File: config.mk
export PLATFORM = ihp-sg13g2
export DESIGN_NAME = hamming_frame_tx
export DESIGN_NICKNAME = d
export VERILOG_FILES = /design/src/rtl/hamming_frame_tx.sv
export SDC_FILE = /design/constraint.sdc
export NUM_CORES = 1
export LEC_CHECK = 0
export ABC_AREA = 1
export BUFFER_PORTS_ARGS = -buffer_cell sg13g2_buf_1
export CORE_MARGIN = 20
export CORE_UTILIZATION = 58
export DETAILED_ROUTE_END_ITERATION = 10
export PLACE_DENSITY = 0.88
export SLEW_MARGIN = 20
export SYNTH_ARGS = -nofsm -noshare
export SYNTH_HDL_FRONTEND = slang
export SYNTH_SLANG_ARGS = --single-unit
File: constraint.sdc
create_clock -name clock -period 1 [get_ports clock]
set_input_delay 0.1 -clock clock [delete_from_list [all_inputs] [get_ports clock]]
set_output_delay 0.1 -clock clock [all_outputs]
set_load 0.02 [all_outputs]
File: src/rtl/hamming_frame_tx.sv
`default_nettype none
// ============================================================================
// Module      : hamming_frame_tx
// Description : Serial SECDED byte transmitter. Each accepted byte becomes a
//               Hamming(12,8) codeword plus overall parity (13 bits). A frame
//               is sent one bit per clock on serialOut: SYNC_LEN sync bits,
//               then the codeword MSB first, then GAP_LEN idle-low bits.
//               Optional macro HAMMING_TX_ERR_INJECT_EN adds an err_mask input
//               that is XORed into the transmitted codeword.
// Revision    : 1.0 - initial release
// ============================================================================
module hamming_frame_tx #(
  parameter int                  SYNC_LEN = 4,
  parameter logic [SYNC_LEN-1:0] SYNC_PAT = 4'b0111,
  parameter int                  GAP_LEN  = 2
) (
  input  logic        clock,
  input  logic        reset_L,
  input  logic [7:0]  data_in,
  input  logic        data_valid,
`ifdef HAMMING_TX_ERR_INJECT_EN
  input  logic [12:0] err_mask,
`endif
  output logic        data_ready,
  output logic        serialOut,
  output logic        busy
);

  // Counter must reach the longest phase length minus one.
  localparam int c_maxLen = (SYNC_LEN > 13)
                          ? ((SYNC_LEN > GAP_LEN) ? SYNC_LEN : GAP_LEN)
                          : ((13 > GAP_LEN) ? 13 : GAP_LEN);
  localparam int c_cntW = (c_maxLen < 2) ? 1 : $clog2(c_maxLen);

  localparam logic [c_cntW-1:0] c_syncLast = c_cntW'(SYNC_LEN - 1);
  localparam logic [c_cntW-1:0] c_dataLast = c_cntW'(12);
  localparam logic [c_cntW-1:0] c_gapLast  = c_cntW'(GAP_LEN - 1);

  typedef enum logic [1:0] {
    S_IDLE = 2'd0,
    S_SYNC = 2'd1,
    S_DATA = 2'd2,
    S_GAP  = 2'd3
  } state_t;

  state_t              r_state;
  state_t              w_nextState;
  logic [c_cntW-1:0]   r_cnt;
  logic [12:0]         r_cw;
  logic [SYNC_LEN-1:0] r_sync;
  logic                r_ready;
  logic                r_busy;

  logic                w_accept;
  logic [12:1]         w_word;
  logic [12:0]         w_cw;
  logic [12:0]         w_mask;

`ifdef HAMMING_TX_ERR_INJECT_EN
  assign w_mask = err_mask;
`else
  assign w_mask = 13'd0;
`endif

  assign w_accept = data_valid && r_ready;

  // Hamming(12,8) placement: data at positions 3,5,6,7,9,10,11,12, parity at
  // 1,2,4,8, each parity covering positions whose index has that bit set.
  always_comb begin
    w_word     = '0;
    w_word[3]  = data_in[0];
    w_word[5]  = data_in[1];
    w_word[6]  = data_in[2];
    w_word[7]  = data_in[3];
    w_word[9]  = data_in[4];
    w_word[10] = data_in[5];
    w_word[11] = data_in[6];
    w_word[12] = data_in[7];
    w_word[1]  = data_in[0] ^ data_in[1] ^ data_in[3] ^ data_in[4] ^ data_in[6];
    w_word[2]  = data_in[0] ^ data_in[2] ^ data_in[3] ^ data_in[5] ^ data_in[6];
    w_word[4]  = data_in[1] ^ data_in[2] ^ data_in[3] ^ data_in[7];
    w_word[8]  = data_in[4] ^ data_in[5] ^ data_in[6] ^ data_in[7];
    w_cw       = {w_word, ^w_word};
  end

  // State register, phase counter, shift registers and registered flags.
  always_ff @(posedge clock) begin
    if (!reset_L) begin
      r_state <= S_IDLE;
      r_cnt   <= '0;
      r_cw    <= '0;
      r_sync  <= '0;
      r_ready <= 1'b1;
      r_busy  <= 1'b0;
    end else begin
      r_state <= w_nextState;
      r_ready <= (w_nextState == S_IDLE);
      r_busy  <= (w_nextState != S_IDLE);
      // Counter restarts on every phase change; it idles at zero.
      if (w_nextState != r_state)
        r_cnt <= '0;
      else if (r_state != S_IDLE)
        r_cnt <= r_cnt + c_cntW'(1);
      if (w_accept) begin
        r_cw   <= w_cw ^ w_mask;
        r_sync <= SYNC_PAT;
      end else begin
        if (r_state == S_DATA) r_cw   <= r_cw << 1;
        if (r_state == S_SYNC) r_sync <= r_sync << 1;
      end
    end
  end

  // Next-state and serial line selection.
  always_comb begin
    w_nextState = r_state;
    serialOut   = 1'b0;
    case (r_state)
      S_IDLE: begin
        if (w_accept) w_nextState = S_SYNC;
      end
      S_SYNC: begin
        serialOut = r_sync[SYNC_LEN-1];
        if (r_cnt == c_syncLast) w_nextState = S_DATA;
      end
      S_DATA: begin
        serialOut = r_cw[12];
        if (r_cnt == c_dataLast) w_nextState = S_GAP;
      end
      S_GAP: begin
        if (r_cnt == c_gapLast) w_nextState = S_IDLE;
      end
      default: w_nextState = S_IDLE;
    endcase
  end

  assign data_ready = r_ready;
  assign busy       = r_busy;

endmodule
`default_nettype wire

==> run metrics, run 1 <==
Worst EP required=900 ps; largest area contributor in the netlist=dfrbpq_1; Yosys cell types=25; TAP cells=0; Vias=1296; H-tree depth=2; Crit path buffers/inverters=3; Pre-antenna DRT Iters=4; pins over their fanout limit=0; r2r setup slk=30 ps; crit path kind=register to output pin; crit end category=output pin; Top Usage Layer GRT=Metal2; TNS Setup=0 ps; Syn Std Cell Area=2600 um^2; # DRC=0; number of global-route vias before repair=1242; Arr. time, crit path=890 ps; port buffer count=13; CP max stage delay=230 ps; largest net degree at the start of global routing=9; fillcell total=219; global-route wire length before repair=6.98 mm; Metal4 GRT Util=0%; cell mode on critical path=buf_2; Max Freq=1.01 GHz; worst path cell trace=inv_2 > nor2_2 > buf_2 > nand2_1 > o21ai_1 > buf_2; share of cells above drive strength 1=13.9%; slowest stage cell, crit path=dfrbpq_2; average wire per standard cell=18.0 um; grt total ovfl=0; antenna-violating nets left=0; Final setup viols=0; largest cells by area after synthesis=dfrbpq_1 47%, nand2_1 10%, o21ai_1 7.0%; CTS tree=built; Critical Path Fanout Max=4; Top delay family on crit path=buffers and inverters; Worst-Skew Late Latency=200 ps; clk root buf=buf_2; dpl hpwl=3.20 mm; nets=255; Power Dens Cells=743 nW/um^2; routability-driven placement congestion ratio=0.453; cts bufs inserted=5; Reg2Reg Depth=8; Hold Crit Class=input pin to register; Metal3 Use GR=8.23%; fin crit period=985 ps; die span in x=107 um; sequential fraction of the synthesis area=47.1%; Synth top area share=47.1%; Area Overhead vs Synth=19.9%; Ys Warns=1; VDD IR max=0.0114 V; Starting Density=60.7%; Hold Crit Start=reset_L; Placeable Area=4290 um^2; clock sink total=25; GR Util Metal2=14.8%; via/cell ratio=5.29; Total Routing Usage GR=5.55%; Post-Syn Instances=180; FP Rows=17; Synth Register Bits=25; Max Root-Sink Buffers=2; reg2reg end=r_cnt[2]; hold endpoint=r_cw[9]; 1st-iter DRT viols=69; Worst Skew=8.90 ps; Pins Over Slew Limit=0; Avg Inst Size Synth=14.5 um^2; clock slew at reported path FFs=80 ps; CP startpoint kind=register; Die Height=107 um; Hold Path Stages=3; actual slew at the worst max-slew pin=175 ps; Boundary Pins=14; Die ar.=11400 um^2; max-cap violations=0; Levels on crit path=6; initial antenna violation count=0; final period utilization=98.5%; status=complete, no violations; Slew headroom=93.0%; Reg-to-Reg Start=r_state[1]; RSZ-0062 raised after global routing=true; antenna cells=0; top_reg_cell synth=dfrbpq_1; Lkg Pwr=84.4 nW; final core occ=72.8%; Final Hold Fails=0; drt total wl=4.42 mm
[what timing repair did]
item / in CTS / in global routing
endpoints found under the setup margin: 2 / 16
gates resized for setup: 4 / 8
hold buffers: 0 / 0
pin swaps: 1 / 3
setup buffers: 2 / 7
[cell usage in the layout (no fill, tap or decap)]
cell type  Yosys  routed
nand2_2        3       3
nand2_1       37      37
inv_4          1       1
a21oi_1       17      17
a21oi_2        2       2
inv_1         18      20
nor2_2         4       5
buf_1          3      30
a221oi_1       3       3
xnor2_1        9       9
a21o_1         3       3
nor3_2         0       1
inv_2          3       4
dfrbpq_1      25      20
xor2_1         4       4
buf_2          1      10
o21ai_1       20      20
nor2b_2        1       1
nand3_1        9       9
tiehi          1      25
dfrbpq_2       0       5
nor2b_1        2       2
a22oi_1        1       1
nor2_1         8       7
and2_1         1       1
nor3_1         3       2
nand4_1        1       1
buf_4          0       2
[cell type report]
class	count	area, um^2	share of cell area, %
Tie cell	25	181	5.81
Sequential cell	25	1230	39.5
Inverter	22	132	4.24
Clock buffer	5	45.4	1.45
Multi-Input combinational cell	128	1220	39.1
Timing Repair Buffer	37	292	9.36
Clock inverter	3	16.3	0.523
[logic make-up (layout without fill, tap and decap cells)]
| kind of cell | after synthesis | count (layout) | synth area share, % |
|---|---|---|---|
| and+or+nand+nor | 69 | 69 | 21.6 |
| DFF | 25 | 25 | 47.1 |
| xor gates and xnor gates | 13 | 13 | 7.25 |
| buffers and inverters | 26 | 67 | 6.21 |
| other | 1 | 25 | 0.279 |
| AOI/OAI and AO/OA | 46 | 46 | 17.6 |
[routing by layer]
layer	vias to the layer above	share of wire, %	wire, um
Metal5	-	0	0
Metal4	0	3.0	131
Metal3	21	39	1720
Metal2	561	58	2570
Metal1	714	-	-
[registers in the layout, indices dropped and copies added (netlist names)]
name	flops
r_cnt	4
busy	1
data_ready	1
r_state	2
r_sync	4
r_cw	13
[worst min-delay path, delay by kind of cell]
family / cells / cell delay [ps]
buf+inv: 1 / 100
compound gates: 2 / 90
[worst max path at each step]
stage / startpoint / to
2_1_floorplan: data_ready / r_cnt[0]
3_3_place_gp: r_cnt[0] / r_cnt[2]
3_5_place_dp: r_cnt[0] / r_cnt[2]
4_1_cts: r_cnt[0] / r_cnt[2]
5_1_grt: r_state[0] / serialOut
6_report: r_state[0] / serialOut
[report_power, final]
part           internal (mW)  switching, mW
logic                  0.178          0.277
registers               1.50         0.0417
clock network          0.110          0.208
total                   1.79          0.526
[cell usage after synthesis (all sizes together), types with 4 or more instances]
cell and n:
xor2 4, inv 22, buf 4, dfrbpq 25, nand2 40, xnor2 9, a21oi 19, nand3 9
nor2 12, o21ai 20
[stage by stage]
step                      instances  setup slack [ps]  power [mW]  instance area (um^2)  hold WS [ps]
after floorplan                 204              65.3        1.87                  2780           187
after global placement          228              59.2        1.97                  2960           288
after detailed placement        228              25.7        1.98                  2960           289
after CTS                       238              1.05        2.29                  3040           104
after global routing            245             -68.4        2.43                  3120          98.3
final                           245              14.7        2.32                  3120           114
No activity file was read; power rests on OpenSTA's default activity.
==> inputs of run 2 (changes only) <==
--- a/config.mk
+++ b/config.mk
@@ -5,12 +5,11 @@
 export SDC_FILE = /design/constraint.sdc
 export NUM_CORES = 1
 export LEC_CHECK = 0
-export ABC_AREA = 1
 export BUFFER_PORTS_ARGS = -buffer_cell sg13g2_buf_1
 export CORE_MARGIN = 20
-export CORE_UTILIZATION = 58
+export CORE_UTILIZATION = 59
 export DETAILED_ROUTE_END_ITERATION = 10
-export PLACE_DENSITY = 0.88
+export PLACE_DENSITY = 0.89
 export SLEW_MARGIN = 20
 export SYNTH_ARGS = -nofsm -noshare
 export SYNTH_HDL_FRONTEND = slang
==> constraint.sdc (replaced) <==
create_clock -name clock -period 1 [get_ports clock]
set_input_delay 0.2 -clock clock [delete_from_list [all_inputs] [get_ports clock]]
set_output_delay 0.2 -clock clock [all_outputs]
set_load 0.02 [all_outputs]
==> run metrics, run 2 <==
VDD IR max=0.00645 V (was 0.0114 V); Reg-to-Reg Start=r_state[0] (was r_state[1]); Starting Density=65.9% (was 60.7%); status=complete, but fails checks (was complete, no violations); average wire per standard cell=20.5 um (was 18.0 um); Placeable Area=4010 um^2 (was 4290 um^2); most frequent cells in the layout=32 x buf_1, 25 x tiehi, 23 x dfrbpq_1, 22 x mux2_1, 15 x xnor2_1 (was 37 x nand2_1, 30 x buf_1, 25 x tiehi); clock slew at reported path FFs=80 ps (about the same); Post-Syn Instances=139 (was 180); 1st-iter DRT viols=78 (was 69); GR Util Metal2=15.7% (was 14.8%); Synth Register Bits=25 (unchanged); Top Usage Layer GRT=Metal2 (unchanged); Worst Skew=10.2 ps (was 8.90 ps); dpl hpwl=3.11 mm (was 3.20 mm); CP startpoint kind=register (unchanged); Final Hold Fails=0 (unchanged); Hold Path Stages=2 (was 3); Arr. time, crit path=1170 ps (was 890 ps); crit path kind=register to register (was register to output pin); Yosys cell types=28 (was 25); crit end category=register (was output pin); largest area contributor in the netlist=dfrbpq_1 (unchanged); Worst-Skew Late Latency=210 ps (was 200 ps); Reg2Reg Depth=6 (was 8); Area Overhead vs Synth=21.0% (was 19.9%); # DRC=0 (unchanged); number of global-route vias before repair=1135 (was 1242); Metal3 Use GR=7.96% (was 8.23%); via/cell ratio=5.32 (was 5.29); max reg flops=13 (unchanged); top-count cell post-synth=dfrbpq_1 (was nand2_1); drt total wl=4.20 mm (was 4.42 mm); hold endpoint=r_cnt[2] (was r_cw[9]); most common cell after layout, fill and taps aside=buf_1 (was nand2_1); Power Dens Cells=666 nW/um^2 (was 743 nW/um^2); nets=215 (was 255); share of cells above drive strength 1=13.2% (was 13.9%); RSZ-0062 raised after global routing=true (unchanged); Ys Warns=1 (unchanged); Die Height=107 um (about the same); Hold Crit Class=input pin to register (unchanged); clk root buf=buf_2 (unchanged); final period utilization=106% (was 98.5%); Avg Inst Size Synth=19.0 um^2 (was 14.5 um^2); max-cap violations=0 (unchanged); port buffer count=13 (unchanged); antenna cells=0 (unchanged); reg2reg end=r_cnt[0] (was r_cnt[2]); FP Rows=16 (was 17); global-route wire length before repair=7.00 mm (was 6.98 mm); Syn Std Cell Area=2640 um^2 (was 2600 um^2); routability-driven placement congestion ratio=0.458 (was 0.453); actual slew at the worst max-slew pin=202 ps (was 175 ps); fillcell total=145 (was 219); Synth top area share=46.4% (was 47.1%); H-tree depth=2 (unchanged); Worst EP required=1100 ps (was 900 ps); Pre-antenna DRT Iters=4 (unchanged); r2r setup slk=-60 ps (was 30 ps); Final setup viols=7 (was 0); fin crit period=1060 ps (was 985 ps); Total Routing Usage GR=5.67% (was 5.55%); Slew headroom=91.9% (was 93.0%); Setup WS post-layout=-64.8 ps (was 14.7 ps); Metal4 GRT Util=0% (unchanged); pre-CTS WS=-17.4 ps (was 25.7 ps); Synth top cells by count=25 x dfrbpq_1, 22 x mux2_1, 15 x xnor2_1 (was 37 x nand2_1, 25 x dfrbpq_1, 20 x o21ai_1); CTS tree=built (unchanged); sequential fraction of the synthesis area=46.4% (was 47.1%); Largest regs=r_cw (13), r_cnt (4), r_sync (4) (unchanged); largest cells by area after synthesis=dfrbpq_1 46%, mux2_1 15%, xnor2_1 8.3% (was dfrbpq_1 47%, nand2_1 10%, o21ai_1 7.0%); grt total ovfl=0 (unchanged); top_reg_cell synth=dfrbpq_1 (unchanged); TAP cells=0 (unchanged); cts bufs inserted=5 (unchanged); clock sink total=25 (unchanged); Vias=1091 (was 1296); Die ar.=11400 um^2 (about the same); Max Root-Sink Buffers=2 (unchanged); initial antenna violation count=0 (unchanged); antenna-violating nets left=0 (unchanged); TNS Setup=-275 ps (was 0 ps); failing checks=setup timing; pins over their fanout limit=0 (unchanged); Hold Crit Start=reset_L (unchanged); Max Freq=0.939 GHz (was 1.01 GHz); Boundary Pins=14 (unchanged); CTS Hold Buffers Added=0 (unchanged); largest net degree at the start of global routing=9 (unchanged); Largest Register=r_cw (unchanged); Critical Path Fanout Max=4 (unchanged); Lkg Pwr=76.0 nW (was 84.4 nW); final core occ=79.7% (was 72.8%); Pins Over Slew Limit=0 (unchanged); die span in x=107 um (about the same)
-- run 2: kinds of logic after synthesis --
family | share of synthesized area, %
compound gates | 4.74
mux | 18.2
simple gates | 15.2
flops | 46.4
buf+inv | 5.85
xor+xnor | 9.35
other cells | 0.275
-- run 2: where the power goes --
part | internal, mW | switching, mW | total [mW]
clock network | 0.110 | 0.218 | 0.328
logic | 0.191 | 0.153 | 0.344
registers | 1.43 | 0.0263 | 1.45
total | 1.73 | 0.397 | 2.13
-- run 2: cell type report --
| type | instances | area [um^2] | share of cell area [%] |
|---|---|---|---|
| multi-input cells | 98 | 1260 | 39.5 |
| flip-flops and latches | 25 | 1230 | 38.5 |
| repair buffers | 41 | 415 | 13.0 |
| tie cells | 25 | 181 | 5.69 |
| clock buffers | 5 | 45.4 | 1.42 |
| inverters | 8 | 45.4 | 1.42 |
| clock inverters | 3 | 16.3 | 0.512 |
-- run 2: worst max-delay path: stages (launching register included) --
cell and delay, ps:
dfrbpq_2 210, buf_1 90, buf_1 100, o21ai_1 130
a21oi_2 100, mux2_2 180, and4_1 130
-- run 2: layer usage --
layer / vias to the layer above / wire length, um
Metal3: 18 / 1680
Metal5: - / 0
Metal4: 0 / 52
Metal1: 595 / -
Metal2: 478 / 2470
-- run 2: per-stage QoR --
| stage | hold WS (ps) | power, mW | cells | area (um^2) |
|---|---|---|---|---|
| after CTS | 248 | 2.11 | 201 | 3130 |
| after floorplan | 268 | 1.72 | 163 | 2810 |
| final | 260 | 2.13 | 205 | 3190 |
| after detailed placement | 286 | 1.78 | 189 | 3000 |
| after global placement | 281 | 1.77 | 189 | 3000 |
| after global routing | 253 | 2.21 | 205 | 3190 |
-- run 2: worst max-delay path by stage --
| stage | from | endpoint | cells past startpoint |
|---|---|---|---|
| 3_3_place_gp | data_in[5] | r_cw[0] | 6 |
| 5_1_grt | r_state[0] | r_cnt[0] | 6 |
| 3_5_place_dp | data_in[3] | r_cw[1] | 6 |
| 6_report | r_state[0] | r_cnt[0] | 6 |
| 2_1_floorplan | r_state[0] | r_cnt[0] | 6 |
| 4_1_cts | r_state[0] | serialOut | 5 |
-- run 2: timing repair --
| item | CTS | global route |
|---|---|---|
| resized for setup | 7 | 5 |
| endpoints found under the setup margin | 5 | 12 |
| setup buffers | 4 | 4 |
| cloned | 0 | 0 |
| pin swaps | 1 | 6 |
==> inputs of run 3 (changes only) <==
--- a/config.mk
+++ b/config.mk
@@ -9,7 +9,7 @@
 export CORE_MARGIN = 20
 export CORE_UTILIZATION = 59
 export DETAILED_ROUTE_END_ITERATION = 10
-export PLACE_DENSITY = 0.89
+export PLACE_DENSITY = 0.88
 export SLEW_MARGIN = 20
 export SYNTH_ARGS = -nofsm -noshare
 export SYNTH_HDL_FRONTEND = slang
==> run metrics, run 3 (synthesis gave the netlist of run 2 again) <==
status=complete, but fails checks (unchanged); failing checks=setup timing (unchanged); initial antenna violation count=0 (unchanged); Die ar.=11400 um^2 (unchanged); Total Routing Usage GR=5.11% (was 5.67%); most frequent cells in the layout=26 x buf_1, 25 x tiehi, 22 x mux2_1, 22 x dfrbpq_1, 15 x xnor2_1 (was 32 x buf_1, 25 x tiehi, 23 x dfrbpq_1, 22 x mux2_1, 15 x xnor2_1); Final Hold Fails=0 (unchanged); Power Dens Cells=680 nW/um^2 (was 666 nW/um^2); final period utilization=104% (was 106%); most common cell after layout, fill and taps aside=buf_1 (unchanged); Area Overhead vs Synth=16.0% (was 21.0%); Sw Ratio=17.8% (was 18.7%); CP max stage delay=210 ps (about the same); CTS tree=built (unchanged); Largest Register=r_cw (unchanged); worst path cell trace=nand2b_2 > inv_1 > a22oi_1 > inv_1 > buf_8 (was buf_1 > buf_1 > o21ai_1 > a21oi_2 > mux2_2 > and4_1); Slew headroom=91.6% (was 91.9%); Setup WS post-layout=-41.9 ps (was -64.8 ps); clock slew at reported path FFs=70 ps (was 80 ps); average wire per standard cell=19.5 um (was 20.5 um); Largest regs=r_cw (13), r_cnt (4), r_sync (4) (unchanged); cts bufs inserted=5 (unchanged); Critical Path Fanout Max=5 (was 4); Worst EP required=800 ps (was 1100 ps); cell mode on critical path=inv_1 (was buf_1); slowest stage cell, crit path=dfrbpq_2 (unchanged); Die Height=107 um (unchanged); crit end category=output pin (was register); reg2reg end=r_sync[1] (was r_cnt[0]); # DRC=0 (unchanged); Max Freq=0.960 GHz (was 0.939 GHz); CP startpoint kind=register (unchanged); placed cell areas=2930 um^2 (was 3000 um^2); antenna cells=0 (unchanged); post-route insts no fill=197 (was 205); global-route wire length before repair=6.30 mm (was 7.00 mm); 1st-iter DRT viols=72 (was 78); Starting Density=65.9% (unchanged); pre-CTS WS=-43.5 ps (was -17.4 ps); Pins Over Slew Limit=0 (unchanged); TAP cells=0 (unchanged); VDD IR max=0.00370 V (was 0.00645 V); max-cap violations=0 (unchanged); routed length on Metal4=67 um (was 52 um); H-tree depth=2 (unchanged); Reg2Reg Depth=7 (was 6); hold endpoint=r_state[1] (was r_cnt[2]); dpl hpwl=3.06 mm (was 3.11 mm); clock sink total=25 (unchanged); Final Cell Area=3060 um^2 (was 3190 um^2); via/cell ratio=5.23 (was 5.32); Worst Skew=10.4 ps (was 10.2 ps); max reg flops=13 (unchanged); Sw Pwr=370 uW (was 397 uW); share of cells above drive strength 1=11.7% (was 13.2%); fin crit period=1040 ps (was 1060 ps); total power=2.08 mW (was 2.13 mW); placed insts=186 (was 189); RSZ-0062 raised after global routing=true (unchanged); Final setup viols=3 (was 7); Seq. cell area=1230 um^2 (about the same); grt total ovfl=0 (unchanged); largest net degree at the start of global routing=9 (unchanged); Boundary Pins=14 (unchanged); Vias=1031 (was 1091); Reg-to-Reg Start=r_state[0] (unchanged); Worst-Skew Late Latency=200 ps (was 210 ps); Hold Path Stages=3 (was 2); max layer used=Metal4 (unchanged); drt total wl=3.84 mm (was 4.20 mm); number of global-route vias before repair=1096 (was 1135); WHS=229 ps (was 260 ps); nets=207 (was 215); Sequential Power Share=70.0% (was 68.4%); TNS Setup=-52.9 ps (was -275 ps); Max Root-Sink Buffers=2 (unchanged); area of the multi-input gates=1250 um^2 (was 1260 um^2); Metal2 WL=2.14 mm (was 2.47 mm); routability-driven placement congestion ratio=0.461 (was 0.458); pins over their fanout limit=0 (unchanged); fillcell total=167 (was 145); CP Launch Point=r_state[0] (unchanged); Comb pwr share=15.1% (was 16.2%); cell internal pwr=1.71 mW (was 1.73 mW); Arr. time, crit path=840 ps (was 1170 ps); Clk pwr share=14.9% (was 15.4%); Hold Crit Class=input pin to register (unchanged); FP Rows=16 (unchanged); antenna-violating nets left=0 (unchanged); Placeable Area=4010 um^2 (unchanged); crit path kind=register to output pin (was register to register); r2r setup slk=-10 ps (was -60 ps); final core occ=76.4% (was 79.7%); clk root buf=buf_2 (unchanged); die span in x=107 um (unchanged); Lkg Pwr=77.8 nW (was 76.0 nW); Hold Crit Start=reset_L (unchanged); Pre-antenna DRT Iters=4 (unchanged); actual slew at the worst max-slew pin=211 ps (was 202 ps); port buffer count=13 (unchanged); Metal3 Wirelength=1.63 mm (was 1.68 mm)
[run 3: per-layer routing]
layer	track usage, %	vias to the layer above
Metal1	-	572
Metal3	7.77	20
Metal2	13.4	439
Metal5	0	-
Metal4	0	0
[run 3: layout make-up]
class | instances | share of cell area [%]
clock buffers | 5 | 1.48
clock inverters | 3 | 0.533
inverters | 8 | 1.42
multi-input cells | 98 | 40.9
flip-flops and latches | 25 | 40.2
tie cells | 25 | 5.93
repair buffers | 33 | 9.54
[run 3: how the worst max path moves through the flow]
stage / to / slack (ps) / cells past startpoint
4_1_cts: serialOut / -50 / 5
3_3_place_gp: r_cw[0] / -30 / 6
5_1_grt: serialOut / -130 / 5
6_report: serialOut / -40 / 5
2_1_floorplan: r_cnt[0] / -8 / 6
3_5_place_dp: r_cw[0] / -40 / 6
[run 3: critical path: cells and delay by family, from the launching register on]
kind	cells	cell delay, ps
DFF	1	210
buffers and inverters	3	190
and+or+nand+nor	1	150
AOI/OAI and AO/OA	1	80
[run 3: what timing repair did]
item | in CTS | in global routing
hold buffers | 0 | 0
setup buffers | 3 | 0
gates resized for setup | 6 | 3
endpoints found under the setup margin | 9 | 15
pin swaps | 1 | 1
[run 3: power by group through the flow]
stage | combinational [mW] | clock, mW | sequential, mW
final | 0.314 | 0.310 | 1.46
after detailed placement | 0.294 | 0 | 1.48
after global routing | 0.344 | 0.360 | 1.46
after CTS | 0.312 | 0.322 | 1.45
after floorplan | 0.244 | 0 | 1.48
after global placement | 0.288 | 0 | 1.48
